File: src/rtl/exec_stage_mdu.sv
// Execute stage with EX/MEM output register, MEM/WB operand forwarding and an
// iterative multiply/divide unit that stalls upstream while it runs.
module exec_stage_mdu #(
  parameter int unsigned XLEN  = 32,
  parameter int unsigned RBITS = 5
) (
  input  logic             clk,
  input  logic             reset,
  input  logic             EN_REG,
  input  logic             in_valid,
  input  logic [3:0]       op,
  input  logic [XLEN-1:0]  regAdata_init,
  input  logic [XLEN-1:0]  regBdata_init,
  input  logic [RBITS-1:0] reg_s,
  input  logic [RBITS-1:0] reg_t,
  input  logic [XLEN-1:0]  immediate,
  input  logic             is_immediate,
  input  logic [RBITS-1:0] mem_regD,
  input  logic [RBITS-1:0] wb_regD,
  input  logic             RegW_en_mem,
  input  logic             RegW_en_wb,
  input  logic [XLEN-1:0]  regFromMem,
  input  logic [XLEN-1:0]  regFromWB,
  input  logic [RBITS-1:0] regD_init,
  input  logic             WB_EN_INIT,
  input  logic             MEM_R_EN_INIT,
  input  logic             MEM_W_EN_INIT,
  input  logic             MEM_TO_REG_INIT,
  input  logic             is_BRANCH_init,
  input  logic [XLEN-1:0]  PCNEXT_init,
  output logic             busy,
  output logic             valid_out,
  output logic             WB_EN,
  output logic             MEM_R_EN,
  output logic             MEM_W_EN,
  output logic             MEM_TO_REG,
  output logic             is_BRANCH,
  output logic [XLEN-1:0]  regDdata,
  output logic [XLEN-1:0]  regBdata,
  output logic             zero,
  output logic [RBITS-1:0] regD,
  output logic [XLEN-1:0]  PCNEXT
);

  localparam int unsigned ShW = $clog2(XLEN);

  typedef enum logic [1:0] {StIdle, StRun, StDone} state_e;

  typedef struct packed {
    logic             wb_en;
    logic             mem_r_en;
    logic             mem_w_en;
    logic             mem_to_reg;
    logic             is_branch;
    logic [RBITS-1:0] regd;
    logic [XLEN-1:0]  regb;
    logic [XLEN-1:0]  pc;
  } side_t;

  state_e           state_q, state_d;
  logic [ShW-1:0]   cnt_q, cnt_d;
  logic [XLEN-1:0]  hi_q, hi_d, lo_q, lo_d, opnd_q, opnd_d;
  logic             is_div_q, is_div_d, want_hi_q, want_hi_d;
  side_t            cap_q, cap_d;
  logic             valid_q, valid_d, zero_q, zero_d;
  side_t            side_q, side_d;
  logic [XLEN-1:0]  data_q, data_d;

  logic [XLEN-1:0]  fwd_a, fwd_b, alu_b, alu_res, mdu_res;
  logic [ShW-1:0]   shamt;
  logic             is_mdu;
  side_t            side_cur;
  logic [XLEN:0]    mul_sum, div_rs, div_diff;

  // MEM has priority over WB; register 0 is never forwarded.
  always_comb begin
    fwd_a = regAdata_init;
    if (RegW_en_mem && mem_regD == reg_s && reg_s != '0) fwd_a = regFromMem;
    else if (RegW_en_wb && wb_regD == reg_s && reg_s != '0) fwd_a = regFromWB;
    fwd_b = regBdata_init;
    if (RegW_en_mem && mem_regD == reg_t && reg_t != '0) fwd_b = regFromMem;
    else if (RegW_en_wb && wb_regD == reg_t && reg_t != '0) fwd_b = regFromWB;
  end

  assign alu_b  = is_immediate ? immediate : fwd_b;
  assign shamt  = alu_b[ShW-1:0];
  assign is_mdu = (op >= 4'd10) && (op <= 4'd13);

  always_comb begin
    alu_res = '0;
    case (op)
      4'd0:    alu_res = fwd_a + alu_b;
      4'd1:    alu_res = fwd_a - alu_b;
      4'd2:    alu_res = fwd_a & alu_b;
      4'd3:    alu_res = fwd_a | alu_b;
      4'd4:    alu_res = fwd_a ^ alu_b;
      4'd5:    alu_res = {{(XLEN-1){1'b0}}, ($signed(fwd_a) < $signed(alu_b))};
      4'd6:    alu_res = {{(XLEN-1){1'b0}}, (fwd_a < alu_b)};
      4'd7:    alu_res = fwd_a << shamt;
      4'd8:    alu_res = fwd_a >> shamt;
      4'd9:    alu_res = $signed(fwd_a) >>> shamt;
      default: alu_res = '0;
    endcase
  end

  always_comb begin
    side_cur.wb_en      = WB_EN_INIT & in_valid;
    side_cur.mem_r_en   = MEM_R_EN_INIT & in_valid;
    side_cur.mem_w_en   = MEM_W_EN_INIT & in_valid;
    side_cur.mem_to_reg = MEM_TO_REG_INIT & in_valid;
    side_cur.is_branch  = is_BRANCH_init & in_valid;
    side_cur.regd       = regD_init;
    side_cur.regb       = fwd_b;
    side_cur.pc         = PCNEXT_init + {immediate[XLEN-3:0], 2'b00};
  end

  // hi holds the partial product / remainder, lo the multiplier / quotient.
  assign mul_sum  = {1'b0, hi_q} + (lo_q[0] ? {1'b0, opnd_q} : '0);
  assign div_rs   = {hi_q, lo_q[XLEN-1]};
  assign div_diff = div_rs - {1'b0, opnd_q};
  assign mdu_res  = want_hi_q ? hi_q : lo_q;

  always_comb begin
    state_d   = state_q;
    cnt_d     = cnt_q;
    hi_d      = hi_q;
    lo_d      = lo_q;
    opnd_d    = opnd_q;
    is_div_d  = is_div_q;
    want_hi_d = want_hi_q;
    cap_d     = cap_q;
    valid_d   = valid_q;
    side_d    = side_q;
    data_d    = data_q;
    zero_d    = zero_q;
    busy      = 1'b0;
    unique case (state_q)
      StIdle: begin
        if (in_valid && is_mdu) begin
          busy      = 1'b1;
          state_d   = StRun;
          cnt_d     = ShW'(XLEN - 1);
          hi_d      = '0;
          lo_d      = fwd_a;
          opnd_d    = alu_b;
          is_div_d  = op[2];
          want_hi_d = op[0];
          cap_d     = side_cur;
          if (EN_REG) begin
            valid_d           = 1'b0;
            side_d.wb_en      = 1'b0;
            side_d.mem_r_en   = 1'b0;
            side_d.mem_w_en   = 1'b0;
            side_d.mem_to_reg = 1'b0;
            side_d.is_branch  = 1'b0;
          end
        end else if (EN_REG) begin
          valid_d = in_valid;
          side_d  = side_cur;
          data_d  = alu_res;
          zero_d  = (alu_res == '0);
        end
      end
      StRun: begin
        busy = 1'b1;
        if (is_div_q) begin
          if (!div_diff[XLEN]) hi_d = div_diff[XLEN-1:0];
          else hi_d = div_rs[XLEN-1:0];
          lo_d = {lo_q[XLEN-2:0], ~div_diff[XLEN]};
        end else begin
          hi_d = mul_sum[XLEN:1];
          lo_d = {mul_sum[0], lo_q[XLEN-1:1]};
        end
        cnt_d = cnt_q - ShW'(1);
        if (cnt_q == '0) state_d = StDone;
        if (EN_REG) begin
          valid_d           = 1'b0;
          side_d.wb_en      = 1'b0;
          side_d.mem_r_en   = 1'b0;
          side_d.mem_w_en   = 1'b0;
          side_d.mem_to_reg = 1'b0;
          side_d.is_branch  = 1'b0;
        end
      end
      StDone: begin
        busy = !EN_REG;
        if (EN_REG) begin
          valid_d = 1'b1;
          side_d  = cap_q;
          data_d  = mdu_res;
          zero_d  = (mdu_res == '0);
          state_d = StIdle;
        end
      end
      default: state_d = StIdle;
    endcase
  end

  always_ff @(posedge clk) begin
    if (reset) begin
      state_q   <= StIdle;
      cnt_q     <= '0;
      hi_q      <= '0;
      lo_q      <= '0;
      opnd_q    <= '0;
      is_div_q  <= 1'b0;
      want_hi_q <= 1'b0;
      cap_q     <= '0;
      valid_q   <= 1'b0;
      side_q    <= '0;
      data_q    <= '0;
      zero_q    <= 1'b0;
    end else begin
      state_q   <= state_d;
      cnt_q     <= cnt_d;
      hi_q      <= hi_d;
      lo_q      <= lo_d;
      opnd_q    <= opnd_d;
      is_div_q  <= is_div_d;
      want_hi_q <= want_hi_d;
      cap_q     <= cap_d;
      valid_q   <= valid_d;
      side_q    <= side_d;
      data_q    <= data_d;
      zero_q    <= zero_d;
    end
  end

  assign valid_out  = valid_q;
  assign WB_EN      = side_q.wb_en;
  assign MEM_R_EN   = side_q.mem_r_en;
  assign MEM_W_EN   = side_q.mem_w_en;
  assign MEM_TO_REG = side_q.mem_to_reg;
  assign is_BRANCH  = side_q.is_branch;
  assign regD       = side_q.regd;
  assign regBdata   = side_q.regb;
  assign PCNEXT     = side_q.pc;
  assign regDdata   = data_q;
  assign zero       = zero_q;

endmodule
File: config.mk
export PLATFORM = asap7
export DESIGN_NAME = exec_stage_mdu
export DESIGN_NICKNAME = d
export VERILOG_FILES = /design/src/rtl/exec_stage_mdu.sv
export SDC_FILE = /design/constraint.sdc
export NUM_CORES = 2
export LEC_CHECK = 0
export ABC_AREA = 1
export ABC_CLOCK_PERIOD_IN_PS = 1327
export BUFFER_PORTS_ARGS = -buffer_cell BUFx4_ASAP7_75t_R
export CAP_MARGIN = 10
export CORE_ASPECT_RATIO = 0.7
export CORE_UTILIZATION = 50
export CORNER = TC
export CTS_BUF_LIST = BUFx4_ASAP7_75t_R BUFx8_ASAP7_75t_R BUFx16f_ASAP7_75t_R
export DETAILED_ROUTE_END_ITERATION = 6
export GPL_ROUTABILITY_DRIVEN = 1
export PLACE_DENSITY = 0.77
export SYNTH_ARGS = -nofsm -noshare
export SYNTH_HDL_FRONTEND = slang
export SYNTH_SLANG_ARGS = --single-unit
File: constraint.sdc
# times in ps, capacitances in fF
create_clock -name clk -period 1327 [get_ports clk]
set_input_delay 265.4 -clock clk [delete_from_list [all_inputs] [get_ports clk]]
set_output_delay 265.4 -clock clk [all_outputs]
set_load 0.5 [all_outputs]
==> impl_metrics.ini <==
[clock_tree]
cts_setup_buffers = 0
cts_resized = 0
clockBufferDepth = 3
cts_tree = built
clk_latency_ps = 97
htreeDepth = 1
cts.clk_slew.worst_paths_ps = 18
numCtsBuffers = 17
numClockSinks = 287
clockRootBuffer = BUFx8
hold_buffers = 0

[final_layout]
multi_input_area_um2 = 398
nets = 5371
layout-drive-gt1-share_pct = 25.6
area_delta_synth_final_pct = 6.32
antenna_cells = 0
register_area_um2 = 83.7
fill_cells = 5456
fin_util_pct = 53.7

[floorplanning]
core_mm2 = 0.00105
rows = 100
start_util_pct = 50.5
fp.dieW_um = 40.9
dieHeight_um = 29.2
die_area_mm2 = 0.00119
pin_count = 342

[synthesis]
yosysTopAreaCellShare_pct = 15.8
synth_warnings = 1
synth_cell_type_count = 43
netlist_area_um2 = 529
synth-async-reset-ratio_pct = 0
ys_ff_latch = 287
synth_common_cells = INVx1, AOI21x1, NAND2x1, AO21x1, NOR2x1
yosys-top-cells-area = DFFHQNx1, AOI21x1, OAI21x1, NAND2x1, AO21x1
synth_largest_area_cell = DFFHQNx1
postSynthAreaPerCell_um2 = 0.106
yosysMostFrequentCell = INVx1
synthCells = 4992
yosys_most_used_dff = DFFHQNx1
syn_nets = 5231
ys_seq_area_share_pct = 15.8

[timing]
final.setup.tns_ps = 0
setup_viol_count_final = 0
drv_slew = 0
hold_viol = 0
setup_ws_ps = 326
finClkSkew_ps = 10.7
fmax_mhz = 999
holdWs_ps = 52.9
slew-limit-headroom_pct = 0.0569
min_period_ps = 1001
grt_setup_unrepaired = no
worst_pin_slew_ps = 320
min_period_over_period_pct = 75.4

[worst_setup_path]
crit_fanout = 44
critPathCapture = zero
critPathRequiredTime_ps = 1413
cp_num_buf_inv = 4
cpMaxStageDelayCell = OAI21x1
crit_cells = 26
slowest_delay_ps = 112
end_kind = register
r2r_start = lo_q[31]
r2r_setup_slack_ps = 641
crit_start = reg_t[4]
cp_top_family = simple AND/OR/NAND/NOR gates
crit_arrival_ps = 1087
worstSetupPathType = in2reg
critical_path.most_common_cell = NOR2x1
r2r_end = hi_q[16]
cp-start-kind = input port
reg2reg_depth = 24

[drt]
via_count = 47000
wire_per_inst_um = 3.21
wirelength_um = 17300
dr.pass1.iters = 4
drt_iter0_drc = 1087
via_per_inst = 8.72
ant_nets = 0
drc = 0

[power]
p_int_w = 0.000593
vdd_ir_drop_max_uv = 1380
power_frac_seq_pct = 28.1
p_comb_share_pct = 53.1
switching_share_pct = 43.3
power_density_mw_per_mm2 = 1860
p_clk_share_pct = 18.7
p_leak_nw = 501
switching_power_w = 0.000453

[placement]
port_buffers = 341
dp_slack_ps = 293
gp_congestion = 0.733
dp_hpwl_um = 14000

[grt]
grt_max_degree = 126
grt-ovfl-total = 0
track_usage_pct = 16.7
grt_pass1_vias = 39600
grt_pass1_wl_um = 24500

[hold_path]
hold_path_class = reg2reg

[run]
drv_cap = 0

[outcome]
status = finished clean
metrics by stage:
| step | std cells | instance area, um^2 | power (W) |
|---|---|---|---|
| after floorplan | 4992 | 529 | 0.000739 |
| after global placement | 5364 | 556 | 0.000841 |
| after detailed placement | 5364 | 556 | 0.000844 |
| after CTS | 5393 | 563 | 0.00103 |
| after global routing | 5393 | 563 | 0.00107 |
| final | 5393 | 563 | 0.00105 |
final cells by class:
class | instances | share of cell area, %
clock buffer | 22 | 1.03
multi-input combinational | 3826 | 70.7
tap | 251 | 1.30
sequential | 287 | 14.9
inverter | 619 | 4.91
timing repair buffer | 381 | 6.93
clock inverter | 7 | 0.215
worst reg2reg max path, stage delays in order (launching register included):
cell	delay, ps
DFFHQNx1	60
INVx1	23
NOR2x1	23
FAx1	27
INVx1	27
AOI22x1	14
AO21x1	31
AO221x1	38
AOI21x1	19
INVx1	15
AOI21x1	22
OAI21x1	19
AOI21x1	23
OAI21x1	21
AOI21x1	23
NOR2x1	21
AOI21x1	22
NOR2x1	19
INVx1	14
NAND2x1	10
BUFx3	38
NOR2x1	97
NAND2x1	21
AO21x1	27
AOI21x1	13
state kept, by name (all words and copies together) (netlist names), 5 cells and up:
name,flops
PCNEXT,32
cap_q,74
cnt_q,5
hi_q,32
lo_q,32
opnd_q,32
regBdata,32
regD,5
regDdata,32
routing by layer:
layer / vias up / part of all wire (%) / routed length (um) / global-route usage [%]
M1: 16700 / - / - / -
M2: 24500 / 32 / 5530 / 37.7
M3: 4996 / 41 / 7090 / 28.6
M4: 642 / 22 / 3730 / 12.0
M5: 94 / 4.3 / 746 / 3.99
M6: 6 / 1.1 / 183 / 1.14
M7: - / 0.035 / 6 / 0
cells by family after synthesis:
| kind of cell | share of synthesized area [%] |
|---|---|
| buffers and inverters | 8.99 |
| AOI/OAI and AO/OA | 40.6 |
| xor gates and xnor gates | 6.19 |
| adders and majority gates | 0.678 |
| DFF | 15.8 |
| and+or+nand+nor | 27.7 |
power by group through the flow:
stage,clock (W),combinational [W],sequential (W)
global placement,0,0.000538,0.000303
detailed placement,0,0.000541,0.000303
CTS,0.000195,0.000542,0.000295
finish,0.000196,0.000556,0.000294
global route,0.000203,0.000568,0.000295
floorplan,0,0.000438,0.000300
how the worst min path moves through the flow:
stage,start,end,cells past startpoint
2_1_floorplan,cap_q[2],cap_q[2],1
5_1_grt,cap_q[2],cap_q[2],1
3_3_place_gp,cap_q[2],cap_q[2],1
3_5_place_dp,cap_q[2],cap_q[2],1
4_1_cts,cap_q[2],cap_q[2],1
6_report,cap_q[2],cap_q[2],1
cells in the final DEF, fill, tap and decap left out, types with 143 or more instances in the layout:
master,count
INVx1,590
AOI21x1,583
NAND2x1,578
AO21x1,547
NOR2x1,515
OAI21x1,459
BUFx4,343
OA21x2,297
DFFHQNx1,286
AND2x2,281
XOR2x2,143
Power figures use the tool's default switching activity.
